## src/rtl/top_for_debug_pkg.sv

```systemverilog
// Shared definitions for the debug loader/stepper: one-hot states, command
// bytes, HALT opcode and instruction-memory geometry.
package top_for_debug_pkg;

   typedef enum logic [9:0] {
      S_IDLE      = 10'b00_0000_0001,
      S_LOAD      = 10'b00_0000_0010,
      S_RUN       = 10'b00_0000_0100,
      S_STEP_IDLE = 10'b00_0000_1000,
      S_STEP_EXEC = 10'b00_0001_0000,
      S_TX_LOAD   = 10'b00_0010_0000,
      S_TX_WAIT   = 10'b00_0100_0000,
      S_TX_NEXT   = 10'b00_1000_0000,
      S_DONE      = 10'b01_0000_0000,
      S_CLEAR     = 10'b10_0000_0000
   } state_e;

   // Where CLEAR hands control once the counters are zeroed.
   typedef enum logic [1:0] {
      CN_IDLE,
      CN_RUN,
      CN_STEP
   } clr_next_e;

   localparam logic [7:0] CMD_LOAD      = 8'd1;
   localparam logic [7:0] CMD_RUN       = 8'd2;
   localparam logic [7:0] CMD_STEP      = 8'd3;
   localparam logic [7:0] CMD_STEP_GO   = 8'd4;
   localparam logic [7:0] CMD_STEP_QUIT = 8'd5;

   localparam logic [5:0] HALT_OP = 6'b111111;

   localparam int IM_BYTES   = 256;
   localparam int IM_WORDS   = IM_BYTES / 4;
   localparam int REPORT_LEN = 8;
   localparam int PC_W       = $clog2(IM_WORDS);
   localparam int IDX_W      = $clog2(IM_BYTES);

   // The program stops on an explicit HALT or when it reaches the last word.
   function automatic logic is_halt(input logic [5:0] opcode, input logic [PC_W-1:0] pc);
      return (opcode == HALT_OP) || (pc == PC_W'(IM_WORDS - 1));
   endfunction

endpackage

```

## src/rtl/top_for_debug_instr_mem.sv

```systemverilog
// Instruction memory: byte-wide write port for UART loading, combinational
// big-endian word read port for fetch. Contents survive reset.
module debug_instr_mem
   import top_for_debug_pkg::*;
(
   input  logic             i_clock,
   input  logic             i_we,
   input  logic [IDX_W-1:0] i_waddr,
   input  logic [7:0]       i_wdata,
   input  logic [PC_W-1:0]  i_raddr,
   output logic [31:0]      o_rdata
);

   logic [7:0] mem_q [IM_BYTES];

   always_ff @(posedge i_clock) begin
      if (i_we) mem_q[i_waddr] <= i_wdata;
   end

   assign o_rdata = {mem_q[{i_raddr, 2'd0}], mem_q[{i_raddr, 2'd1}],
                     mem_q[{i_raddr, 2'd2}], mem_q[{i_raddr, 2'd3}]};

endmodule

```

## src/rtl/top_for_debug.sv

```systemverilog
// Debug controller: loads a program over UART, runs or single-steps it, and
// reports PC and cycle count back as eight bytes, LSB first.
module top_for_debug
   import top_for_debug_pkg::*;
#(
   parameter int BYTE    = 8,
   parameter int DWORD   = 32,
   parameter int ADDR    = 5,
   parameter int RB_ADDR = 5
) (
   input  logic            i_clock,
   input  logic            i_reset,
   input  logic            i_clock_reset,
   input  logic            i_rx_done,
   input  logic [BYTE-1:0] i_rx_data,
   input  logic            i_tx_done,
   output logic [BYTE-1:0] o_tx_data,
   output logic            o_tx_start,
   output logic            o_halt,
   output logic [9:0]      o_state
);

   localparam int unused_reserved_w = ADDR + RB_ADDR;

   logic             rst;
   state_e           state_q, state_d;
   clr_next_e        clr_next_q, clr_next_d;
   logic [PC_W-1:0]  pc_q, pc_d;
   logic [DWORD-1:0] cyc_q, cyc_d;
   logic [IDX_W-1:0] idx_q, idx_d;
   logic [2:0]       tx_cnt_q, tx_cnt_d;
   logic             halt_q, halt_d;
   logic             mem_we;
   logic             halt_now;
   logic [DWORD-1:0] fetch_w;
   logic [2*DWORD-1:0] report_w;
   logic             unused_fetch_bits;

   assign rst = i_reset | i_clock_reset;

   debug_instr_mem u_mem (
      .i_clock (i_clock),
      .i_we    (mem_we),
      .i_waddr (idx_q),
      .i_wdata (i_rx_data),
      .i_raddr (pc_q),
      .o_rdata (fetch_w)
   );

   assign halt_now          = is_halt(fetch_w[DWORD-1 -: 6], pc_q);
   assign unused_fetch_bits = ^fetch_w[DWORD-7:0];
   assign report_w          = {cyc_q, {(DWORD-PC_W){1'b0}}, pc_q};

   always_ff @(posedge i_clock or posedge rst) begin
      if (rst) begin
         state_q    <= S_IDLE;
         clr_next_q <= CN_IDLE;
         pc_q       <= '0;
         cyc_q      <= '0;
         idx_q      <= '0;
         tx_cnt_q   <= '0;
         halt_q     <= 1'b0;
      end else begin
         state_q    <= state_d;
         clr_next_q <= clr_next_d;
         pc_q       <= pc_d;
         cyc_q      <= cyc_d;
         idx_q      <= idx_d;
         tx_cnt_q   <= tx_cnt_d;
         halt_q     <= halt_d;
      end
   end

   always_comb begin
      state_d    = state_q;
      clr_next_d = clr_next_q;
      pc_d       = pc_q;
      cyc_d      = cyc_q;
      idx_d      = idx_q;
      tx_cnt_d   = tx_cnt_q;
      halt_d     = halt_q;
      mem_we     = 1'b0;
      o_tx_start = 1'b0;
      unique case (state_q)
         S_IDLE, S_DONE: begin
            if (i_rx_done) begin
               if (i_rx_data == CMD_LOAD) begin
                  state_d = S_LOAD;
               end else if (i_rx_data == CMD_RUN) begin
                  state_d    = S_CLEAR;
                  clr_next_d = CN_RUN;
               end else if (i_rx_data == CMD_STEP) begin
                  state_d    = S_CLEAR;
                  clr_next_d = CN_STEP;
               end
            end
         end
         S_LOAD: begin
            if (i_rx_done) begin
               mem_we = 1'b1;
               idx_d  = idx_q + 1'b1;
               if (idx_q == IDX_W'(IM_BYTES - 1)) begin
                  state_d    = S_CLEAR;
                  clr_next_d = CN_IDLE;
               end
            end
         end
         S_CLEAR: begin
            pc_d     = '0;
            cyc_d    = '0;
            idx_d    = '0;
            tx_cnt_d = '0;
            halt_d   = 1'b0;
            unique case (clr_next_q)
               CN_RUN:  state_d = S_RUN;
               CN_STEP: state_d = S_STEP_IDLE;
               default: state_d = S_IDLE;
            endcase
         end
         S_RUN, S_STEP_EXEC: begin
            // One fetch per cycle; a halting fetch still counts as a cycle.
            cyc_d    = cyc_q + 1'b1;
            tx_cnt_d = '0;
            if (halt_now) halt_d = 1'b1;
            else          pc_d   = pc_q + 1'b1;
            if (halt_now || state_q == S_STEP_EXEC) state_d = S_TX_LOAD;
         end
         S_STEP_IDLE: begin
            if (i_rx_done) begin
               if (i_rx_data == CMD_STEP_GO)        state_d = S_STEP_EXEC;
               else if (i_rx_data == CMD_STEP_QUIT) state_d = S_IDLE;
            end
         end
         S_TX_LOAD: begin
            o_tx_start = 1'b1;
            state_d    = S_TX_WAIT;
         end
         S_TX_WAIT: begin
            if (i_tx_done) state_d = S_TX_NEXT;
         end
         S_TX_NEXT: begin
            if (tx_cnt_q == 3'(REPORT_LEN - 1)) begin
               state_d = halt_q ? S_DONE : S_STEP_IDLE;
            end else begin
               tx_cnt_d = tx_cnt_q + 1'b1;
               state_d  = S_TX_LOAD;
            end
         end
         default: state_d = S_IDLE;
      endcase
   end

   // The byte counter only moves in TX_NEXT, so the data is stable through TX_WAIT.
   always_comb begin
      o_tx_data = '0;
      if (state_q == S_TX_LOAD || state_q == S_TX_WAIT || state_q == S_TX_NEXT)
         o_tx_data = report_w[int'(tx_cnt_q)*BYTE +: BYTE];
   end

   assign o_halt  = halt_q;
   assign o_state = state_q;

endmodule

```

## config.mk

```make
export PLATFORM = asap7
export DESIGN_NAME = top_for_debug
export DESIGN_NICKNAME = d
export VERILOG_FILES = /design/src/rtl/top_for_debug_pkg.sv /design/src/rtl/top_for_debug_instr_mem.sv /design/src/rtl/top_for_debug.sv
export SDC_FILE = /design/constraint.sdc
export NUM_CORES = 1
export LEC_CHECK = 0
export ABC_AREA = 1
export BUFFER_PORTS_ARGS = -buffer_cell BUFx2_ASAP7_75t_R
export CORE_MARGIN = 2
export CORE_UTILIZATION = 63
export CORNER = BC
export DETAILED_ROUTE_END_ITERATION = 10
export HOLD_SLACK_MARGIN = 15.0
export MAX_ROUTING_LAYER = M5
export PLACE_DENSITY_LB_ADDON = 0.3
export RECOVER_POWER = 25
export SLEW_MARGIN = 20
export SYNTH_ARGS = -nofsm -noshare
export SYNTH_HDL_FRONTEND = slang
export SYNTH_SLANG_ARGS = --single-unit
```

## constraint.sdc

```tcl
# times in ps, capacitances in fF
create_clock -name i_clock -period 370 [get_ports i_clock]
set_input_delay 0 -clock i_clock [delete_from_list [all_inputs] [get_ports i_clock]]
set_output_delay 0 -clock i_clock [all_outputs]
set_load 3 [all_outputs]
```

==> results of run 1 <==
[layout make-up]
type / count / share of cell area (%)
Clock inverter: 9 / 0.3572
Sequential cell: 446 / 38.15
Multi-Input combinational cell: 1869 / 50.10
Inverter: 248 / 3.096
Timing Repair Buffer: 149 / 3.445
Tie cell: 62 / 0.7637
Tap cell: 170 / 1.396
Clock buffer: 35 / 2.689
[placed cells by master (no fill, tap or decap), types with 73 or more instances in the layout]
master / n
NOR2x1: 653
AO21x1: 466
DFFHQNx1: 384
INVx1: 243
NAND2x1: 206
OAI21x1: 114
BUFx2: 110
AOI21x1: 77
AND3x1: 76
AND2x2: 73
[final timing paths]
check,depth (start not counted),to,startpoint
worst max-delay path,10,u_mem.mem_q[24][3]$_DFFE_PP_,o_state[4]$_DFFE_PP0P_
worst min-delay path,6,clr_next_q[1]$_DFFE_PP0P_,i_clock_reset
worst max register to register,10,u_mem.mem_q[24][3]$_DFFE_PP_,o_state[4]$_DFFE_PP0P_
worst min register to register,1,cyc_q[27]$_DFFE_PP0P_,cyc_q[27]$_DFFE_PP0P_
max in group asynchronous,6,o_state[0]$_DFFE_PP1P_,i_reset
min in group i_clock,5,u_mem.mem_q[116][2]$_DFFE_PP_,i_rx_data[2]
[Yosys cell counts (all sizes together)]
cell type    n
AND2        74
AND3        76
AND4        10
AND5         5
AO21       466
AO22         5
AO221        2
AO32         2
AOI21       77
AOI211       5
AOI22       29
BUF        184
DFFASRHQN   62
DFFHQN     384
INV        248
NAND2      211
NAND3       29
NOR2       659
NOR3         4
OA21        36
OA211        6
OA31         1
OAI21      114
OAI22       23
OR2          4
OR3         11
OR4          7
OR5          7
TIEHI        1
XOR2         6
[flip-flops by register name (all words and copies together), names as in the netlist]
name / cells
clr_next_q: 2
cyc_q: 32
idx_q: 8
o_halt: 1
o_state: 10
pc_q: 6
tx_cnt_q: 3
u_mem.mem_q: 384
[routing by layer]
| layer | vias to the layer above | global-route usage (%) |
|---|---|---|
| M1 | 8902 | - |
| M2 | 12420 | 25.47 |
| M3 | 1301 | 23.99 |
| M4 | 103 | 1.256 |
| M5 | 0 | 1.404 |
| M6 | 0 | - |
| M7 | - | - |
[worst max-delay path, cell delays in order, from the launching register on]
cell and delay (ps):
DFFASRHQNx1 52, AND2x2 22, NAND2x1 19, OR5x1 48, NOR2x1 11, BUFx2 58, NAND2x1 31, NOR2x1 48
NOR2x1 14, AO21x1 17, BUFx2 13
[logic make-up after synthesis]
kind of cell / count (synthesis)
simple gates: 1097
other cells: 1
xor+xnor: 6
flops: 446
buf+inv: 432
compound gates: 766
[per-stage QoR]
step           util, %  hold WS [ps]  total power, mW  worst slack, ps  instances
2_1_floorplan        -         5.857            2.114            87.89       2809
3_3_place_gp     63.76         20.32            2.151            36.45       2871
3_5_place_dp     63.76         21.01            2.156            33.46       2871
4_1_cts          66.78         16.02            3.536            23.89       2987
5_1_grt          66.79         15.58            3.603            7.699       2988
6_report         66.79         11.80            3.536            15.20       2988
[power by group]
group	total, mW	leakage [nW]	switching (mW)	internal (mW)
combinational	0.371	168	0.237	0.134
sequential	1.75	53.9	0.0262	1.72
clock	1.42	10.2	0.669	0.748
total	3.54	232	0.932	2.60
[timing repair]
item                                    CTS  global route
hold endpoints to repair                304            10
hold buffers                             72             1
setup buffers                             0             0
endpoints found under the setup margin    0             0
==> summary.md, run 1 <==
| Metric | Value |
|---|---|
| CP Launch Type | flop |
| Worst hold path type | input pin to asynchronous set/reset pin |
| Number of diodes | 0 |
| VDD IR-drop max | 4.265 mV |
| Final Critical Period | 354.8 ps |
| Finished Cell Area | 355.1 um^2 |
| Max Cap Violations | 0 |
| Worst skew pair latency | 79 ps |
| Cell Area, Synth | 340.6 um^2 |
| Ports | 33 |
| CTS clock-pin slew for the worst setup and hold paths | 16 ps |
| Mean Syn Cell Area | 0.1240 um^2 |
| Post-place instance area | 339.0 um^2 |
| Simple-gate share of the synthesized area | 29.24% |
| # fillers | 2610 |
| M3 routed WL | 3.531 mm |
| Clock tree sinks | 446 |
| Via density | 7.606 |
| Die Area | 742.7 um^2 |
| Initial DRC Count | 462 |
| Core area | 531.7 um^2 |
| CP arrival | 425 ps |
| Total gr overflow | 0 |
| Ranking of synthesized cells by area | DFFHQNx1 (33%), NOR2x1 (17%), AO21x1 (12%) |
| RSZ-0062 raised after global routing | false |
| Post-synthesis xor/xnor area fraction | 0.2825% |
| Port Buffers | 32 |
| Number of global-route vias before repair | 20630 |
| Req. time, crit path | 440 ps |
| Final Wtd Congestion | 0.6376 |
| PostCTS Resize Cnt | 0 |
| Post-synth top area share | 32.87% |
| Drc violations | 0 |
| Post-Route WL | 6.820 mm |
| Main combinational cell family by area after synthesis | simple AND/OR/NAND/NOR gates |
| Period utilisation layout | 95.89% |
| Clock root buffer | BUFx8 |
| Power per standard cell area | 9959 nW/um^2 |
| Final setup fails | 0 |
| Cell variety after synth | 42 |
| Starting Density | 64.07% |
| Post-DP HPWL | 4.450 mm |
| Sequential fraction of the synthesis area | 39.77% |
| Max Slew Vio Count | 0 |
| Die Span Y | 27.25 um |
| DR top layer | M5 |
| Leakage Power | 232.3 nW |
| Total CTS buffers | 24 |
| Clock Tree Buf Depth | 3 |
| Yosys top cell by area | DFFHQNx1 |
| Antenna-violating nets left | 0 |
| Status | completed |
| Final Hold Viols | 0 |
| Via count | 22730 |
| Share of layout cells above drive strength 1 | 11.92% |
| Area of the multi-input gates | 177.9 um^2 |
| Htree depth | 1 |
| Reg area | 135.5 um^2 |
| Highest clock rate | 2818 MHz |
| Adder-cell share of the synthesized area | 0% |
| Die width | 27.25 um |
| Least-Margin Pin Slew | 240.7 ps |
| Crit. End Element | flop |
| FF-to-FF setup slack | 15 ps |
| Initial DRT Pass Iterations | 6 |
| All-Layer GR Usage | 14.12% |
| Compound-cell area share of the yosys netlist | 22.69% |
| CTS tree | done |
| # rows | 85 |
| Synth Warn # | 1 |
| DRT M2 WL | 2.501 mm |
| M4 Wirelength | 663 um |
| Final #Nets | 2813 |
| Routed WL per cell | 2.282 um |
| Flops & latches, synth | 446 |
| CP max FO | 32 |
| Clock skew | 11.65 ps |
| Cells after Synth | 2748 |
| Global-route wire length before repair | 10.62 mm |
| Slew HR | 24.77% |
| Largest net degree at the start of global routing | 65 |
| Layout area overhead | 4.251% |
| Post-Route Setup TNS | 0 ps |
| Critical path class | flop to flop |
Power figures use the tool's default switching activity.
==> run 2, diff against run 1 <==
--- a/config.mk
+++ b/config.mk
@@ -6,11 +6,11 @@
 export NUM_CORES = 1
 export LEC_CHECK = 0
 export ABC_AREA = 1
-export BUFFER_PORTS_ARGS = -buffer_cell BUFx2_ASAP7_75t_R
 export CORE_MARGIN = 2
-export CORE_UTILIZATION = 63
+export CORE_UTILIZATION = 64
 export CORNER = BC
 export DETAILED_ROUTE_END_ITERATION = 10
+export DONT_BUFFER_PORTS = 1
 export HOLD_SLACK_MARGIN = 15.0
 export MAX_ROUTING_LAYER = M5
 export PLACE_DENSITY_LB_ADDON = 0.3
==> run 2 against run 1 <==
Total power fell by 2.3%; non-clock buffer count fell by 45; sequential cell count did not move; critical path depth rose by 4.
==> summary.md, run 2 (same netlist as run 1, synthesis figures left out) <==
| Metric | Value |
|---|---|
| Status | completed |
| Most frequent cells in the layout | NOR2x1 (653), AO21x1 (466), DFFHQNx1 (384), INVx1 (243), NAND2x1 (206) |
| CP Launch Type | flop |
| Die Span Y | 27.07 um |
| Via density | 7.650 |
| Max Slew Vio Count | 0 |
| PostCTS Resize Cnt | 0 |
| Ports | 33 |
| CP max FO | 54 |
| Global-route wire length before repair | 10.59 mm |
| Clock root buffer | BUFx8 |
| Number of diodes | 0 |
| Highest clock rate | 2822 MHz |
| Max Cap Violations | 0 |
| Starting Density | 65.29% |
| Core area | 521.7 um^2 |
| Final Critical Period | 354.4 ps |
| Largest register by flop count | u_mem.mem_q |
| Worst r2r dst | o_state[8]$_DFFE_PP0P_ |
| Total gr overflow | 0 |
| Layout area overhead | 3.095% |
| Final setup fails | 0 |
| Min-Delay Endpoint | u_mem.mem_q[40][3]$_DFFE_PP_ |
| Antenna-violating nets left | 0 |
| Drc violations | 0 |
| Area of the multi-input gates | 177.9 um^2 |
| Finished Cell Area | 351.2 um^2 |
| Worst r2r path cells | 14 |
| Port Buffers | 0 |
| Pre-CTS setup slack | 30.03 ps |
| CP arrival | 412 ps |
| # fillers | 2591 |
| WHS Path Cells | 2 |
| Die width | 27.07 um |
| Worst hold path type | input pin to flop |
| CTS tree | done |
| Worst setup margin | 15.61 ps |
| PnR Total Power | 3.455 mW |
| Final Wtd Congestion | 0.6368 |
| Power per standard cell area | 9839 nW/um^2 |
| Total CTS buffers | 24 |
| R2r startpoint | pc_q[1]$_DFFE_PP0P_ |
| Die Area | 732.7 um^2 |
| Clock Tree Buf Depth | 3 |
| Number of global-route vias before repair | 20530 |
| Final Hold Viols | 0 |
| RSZ-0062 raised after global routing | false |
| Most common cell after layout, fill and taps aside | NOR2x1 |
| Worst skew pair latency | 76 ps |
| VDD IR-drop max | 4.588 mV |
| Routed WL per cell | 2.295 um |
| Leakage Power | 229.9 nW |
| Clock tree sinks | 446 |
| Period utilisation layout | 95.78% |
| Post-Route WL | 6.749 mm |
| CTS clock-pin slew for the worst setup and hold paths | 18 ps |
| Post-place instance area | 336.2 um^2 |
| Critical path class | flop to flop |
| Htree depth | 1 |
| Req. time, crit path | 428 ps |
| Reg area | 135.5 um^2 |
| Clock skew | 9.610 ps |
| # rows | 84 |
| FF-to-FF setup slack | 16 ps |
| Slew HR | 26.02% |
| Post-DP HPWL | 4.349 mm |
| Via count | 22500 |
| Hold_sp | i_rx_data[3] |
| Initial DRT Pass Iterations | 6 |
| Final #Nets | 2768 |
| All-Layer GR Usage | 14.12% |
| Post-Route Setup TNS | 0 ps |
| Least-Margin Pin Slew | 236.8 ps |
| Max FFs per register | 384 |
| Share of layout cells above drive strength 1 | 10.49% |
| Crit. End Element | flop |
| Initial DRC Count | 573 |
| Largest net degree at the start of global routing | 107 |
-- run 2: changes by cell type in the layout (fill, tap and decap cells not counted) --
cell        change
BUFx12          +2
INVx3           -2
INVx4           +1
CKINVDCx12      -2
INVx5           +1
BUFx16f         +1
BUFx2          -35
BUFx24          -1
CKINVDCx16      +1
BUFx3           -4
BUFx6f          -6
BUFx8           -1
-- run 2: worst max path at each step --
stage,from,to,slack [ps]
floorplan,pc_q[0]$_DFFE_PP0P_,pc_q[0]$_DFFE_PP0P_,88
global placement,pc_q[0]$_DFFE_PP0P_,o_state[8]$_DFFE_PP0P_,36
detailed placement,pc_q[0]$_DFFE_PP0P_,o_state[8]$_DFFE_PP0P_,30
CTS,pc_q[0]$_DFFE_PP0P_,o_state[8]$_DFFE_PP0P_,25
global route,pc_q[1]$_DFFE_PP0P_,o_state[8]$_DFFE_PP0P_,4
finish,pc_q[1]$_DFFE_PP0P_,o_state[8]$_DFFE_PP0P_,16
-- run 2: critical path, stage by stage, from the launching register on --
cell and delay, ps:
DFFASRHQNx1 73, BUFx24 39, NAND3x1 37, INVx2 9, OAI21x1 11, NOR2x1 12
AOI21x1 12, NAND2x1 10, NAND2x1 12, NAND2x1 8, AOI21x1 17, NAND2x2 22
OAI21x1 26, NAND2x1 11, NAND2x1 10
-- run 2: area by class of cell --
cell class              instances  area share [%]
multi-input cells            1869           50.66
flip-flops and latches        446           38.58
inverters                     248           3.131
repair buffers                104           2.616
clock buffers                  36           2.562
well taps                     168           1.395
tie cells                      62          0.7723
clock inverters                 8          0.2823
-- run 2: layer usage --
layer	GRT usage [%]	routed length [um]	up-vias
M4	1.438	661	108
M2	25.64	2472	12280
M6	-	0	0
M1	-	-	8812
M7	-	0	-
M3	23.70	3483	1300
M5	1.364	131	0
-- run 2: through the flow --
stage               hold slack [ps]  instances  util, %
floorplan                     5.857       2809        -
global placement              6.451       2828    64.43
detailed placement            6.494       2828    64.43
CTS                           15.78       2939    67.28
global route                  15.04       2941    67.31
finish                        14.84       2941    67.31
-- run 2: what timing repair did --
item / 4_1_cts / 5_1_grt
setup endpoints to repair: 0 / 1
hold buffers: 67 / 1
hold endpoints to repair: 465 / 1
setup buffers: 0 / 1
-- run 2: where the power goes --
group	internal [mW]	switching [mW]
clock	0.690	0.653
sequential	1.72	0.0266
combinational	0.127	0.234
==> run 3, diff against run 2 <==
--- a/config.mk
+++ b/config.mk
@@ -7,13 +7,13 @@
 export LEC_CHECK = 0
 export ABC_AREA = 1
 export CORE_MARGIN = 2
-export CORE_UTILIZATION = 64
+export CORE_UTILIZATION = 69
 export CORNER = BC
 export DETAILED_ROUTE_END_ITERATION = 10
 export DONT_BUFFER_PORTS = 1
 export HOLD_SLACK_MARGIN = 15.0
 export MAX_ROUTING_LAYER = M5
-export PLACE_DENSITY_LB_ADDON = 0.3
+export PLACE_DENSITY = 0.88
 export RECOVER_POWER = 25
 export SLEW_MARGIN = 20
 export SYNTH_ARGS = -nofsm -noshare
==> constraint.sdc (replaced) <==
# times in ps, capacitances in fF
create_clock -name i_clock -period 440 [get_ports i_clock]
set_input_delay 0 -clock i_clock [delete_from_list [all_inputs] [get_ports i_clock]]
set_output_delay 0 -clock i_clock [all_outputs]
set_load 3 [all_outputs]
==> run 3 against run 2 <==
Clock power down 18%; final cell count fell by 0.61%; sequential power down 16%; combinational power fell by 15%; design area decreased by 0.60%; first-iteration DRC count down 5.6%; clock-buffer cell count fell by 2; critical path depth is 1 higher; maximum frequency decreased by 10%; worst hold slack got worse by 1.6 ps; core utilization up 4.8 points; sequential cell count did not move; critical path type unchanged; critical endpoint unchanged.
==> summary.md, run 3 (same netlist as run 1, synthesis figures left out) <==
| Metric | Value |
|---|---|
| Starting Density | 70.35% |
| Crit. End Element | flop |
| Core area | 484.2 um^2 |
| Hold_ws | 13.19 ps |
| Highest clock rate | 2534 MHz |
| Layout area overhead | 2.474% |
| Final #Nets | 2757 |
| Clock Tree Buf Depth | 3 |
| Number of global-route vias before repair | 20820 |
| Hold_sp | i_rx_data[4] |
| Clock tree sinks | 446 |
| Status | completed |
| CP Launch Point | pc_q[0]$_DFFE_PP0P_ |
| Final Hold Viols | 0 |
| Worst hold path type | input pin to flop |
| Max FFs per register | 384 |
| Req. time, crit path | 496 ps |
| Via count | 22810 |
| Non-Filler Instances | 2923 |
| R2r startpoint | pc_q[0]$_DFFE_PP0P_ |
| Most common cell after layout, fill and taps aside | NOR2x1 |
| Post-Route WL | 6.763 mm |
| Least-Margin Pin Slew | 231.1 ps |
| Post-DP HPWL | 4.272 mm |
| Htree depth | 1 |
| Final Wtd Congestion | 0.6432 |
| Final setup fails | 0 |
| Routed WL per cell | 2.314 um |
| WP buf/inv | 2 |
| Slew HR | 27.78% |
| CP max FO | 43 |
| Leakage Power | 226.5 nW |
| RSZ-0062 raised after global routing | false |
| Die Span Y | 26.22 um |
| Largest register by flop count | u_mem.mem_q |
| # fillers | 2269 |
| Port Buffers | 0 |
| Clock root buffer | BUFx8 |
| Period utilisation layout | 89.68% |
| DP Cell Count | 2811 |
| CTS tree | done |
| PostCTS Resize Cnt | 0 |
| Worst setup margin | 45.39 ps |
| Total CTS buffers | 23 |
| Finished Cell Area | 349.0 um^2 |
| Share of layout cells above drive strength 1 | 10.11% |
| Global-route wire length before repair | 10.71 mm |
| CP Cell Sequence | BUFx6f, NOR2x2, INVx3, OAI22x1, NOR2x1, NOR2x1, NAND3x1, NAND2x1, NAND2x1, NAND2x1, AOI21x1, NAND2x2, OAI21x1, NAND2x1, NAND2x1 |
| M4 Wirelength | 797 um |
| Max Cap Violations | 0 |
| Post-CTS setup buffer count | 0 |
| CTS clock-pin slew for the worst setup and hold paths | 22 ps |
| DRT M2 WL | 2.289 mm |
| Post-Route Setup TNS | 0 ps |
| Initial DRC Count | 541 |
| Reg area | 135.5 um^2 |
| Via density | 7.804 |
| Most frequent cells in the layout | NOR2x1 (653), AO21x1 (466), DFFHQNx1 (384), INVx1 (243), NAND2x1 (206) |
| Number of diodes | 0 |
| # rows | 81 |
| Clock skew | 9.285 ps |
| DR top layer | M5 |
| Antenna-violating nets left | 0 |
| Largest net degree at the start of global routing | 67 |
| Die width | 26.22 um |
| Worst path slowest cell | DFFASRHQNx1 |
| Family with the most delay on the worst path | simple AND/OR/NAND/NOR gates |
| Max incr delay on CP | 55 ps |
| CP Launch Type | flop |
| Initial DRT Pass Iterations | 4 |
| Pre-CTS setup slack | 63.91 ps |
| Die Area | 687.4 um^2 |
| Critical path class | flop to flop |
| Drc violations | 0 |
| Final Critical Period | 394.6 ps |
| CTS Hold Buffers Added | 69 |
| Worst skew pair latency | 77 ps |
| CP arrival | 450 ps |
| Max Slew Vio Count | 0 |
| CP most frequent cell | NAND2x1 |
| Area of the multi-input gates | 177.9 um^2 |
| Ports | 33 |
| M3 routed WL | 3.520 mm |
| Power per standard cell area | 8247 nW/um^2 |
| Total gr overflow | 0 |
| Post-place instance area | 334.4 um^2 |
| VDD IR-drop max | 4.186 mV |
| All-Layer GR Usage | 15.40% |
[run 3: worst reg2reg max path: stages, from the launching register on]
cell	delay, ps
DFFASRHQNx1	55
BUFx6f	34
NOR2x2	54
INVx3	44
OAI22x1	33
NOR2x1	12
NOR2x1	12
NAND3x1	15
NAND2x1	9
NAND2x1	14
NAND2x1	10
AOI21x1	17
NAND2x2	22
OAI21x1	27
NAND2x1	11
NAND2x1	9
[run 3: per-layer routing]
metal	track usage (%)	up-vias
M1	-	8789
M7	-	-
M3	25.99	1488
M2	27.12	12380
M5	1.750	0
M4	2.096	151
M6	-	0
[run 3: final timing paths]
path                                                  to  slack (ps)  cells past startpoint
setup reg to reg                  o_state[8]$_DFFE_PP0P_          45                     15
hold reg to reg                    cyc_q[27]$_DFFE_PP0P_          42                      1
setup / recovery                  o_state[8]$_DFFE_PP0P_          45                     15
hold / removal             u_mem.mem_q[116][4]$_DFFE_PP_          13                      3
max in group asynchronous           cyc_q[1]$_DFFE_PP0P_         300                     11
min in group asynchronous         o_state[0]$_DFFE_PP1P_          36                     11
[run 3: final cells by class]
type	count	share of cell area, %
clock inverter	8	0.2757
timing repair buffer	94	2.210
multi-input combinational	1869	50.97
tie	62	0.7769
clock buffer	34	2.452
inverter	248	3.150
sequential	446	38.81
tap	162	1.353
[run 3: report_power, final]
part | total, mW | internal [mW] | leakage, nW | switching, mW
sequential | 1.47 | 1.45 | 53.9 | 0.0221
clock | 1.10 | 0.554 | 9.00 | 0.545
combinational | 0.308 | 0.106 | 164 | 0.202
total | 2.88 | 2.11 | 226 | 0.769
[run 3: per-stage QoR]
step	utilization [%]	total power [mW]
after global routing	72.09	2.928
after floorplan	-	1.778
after detailed placement	69.07	1.778
after CTS	72.07	2.870
final	72.09	2.879
after global placement	69.07	1.774
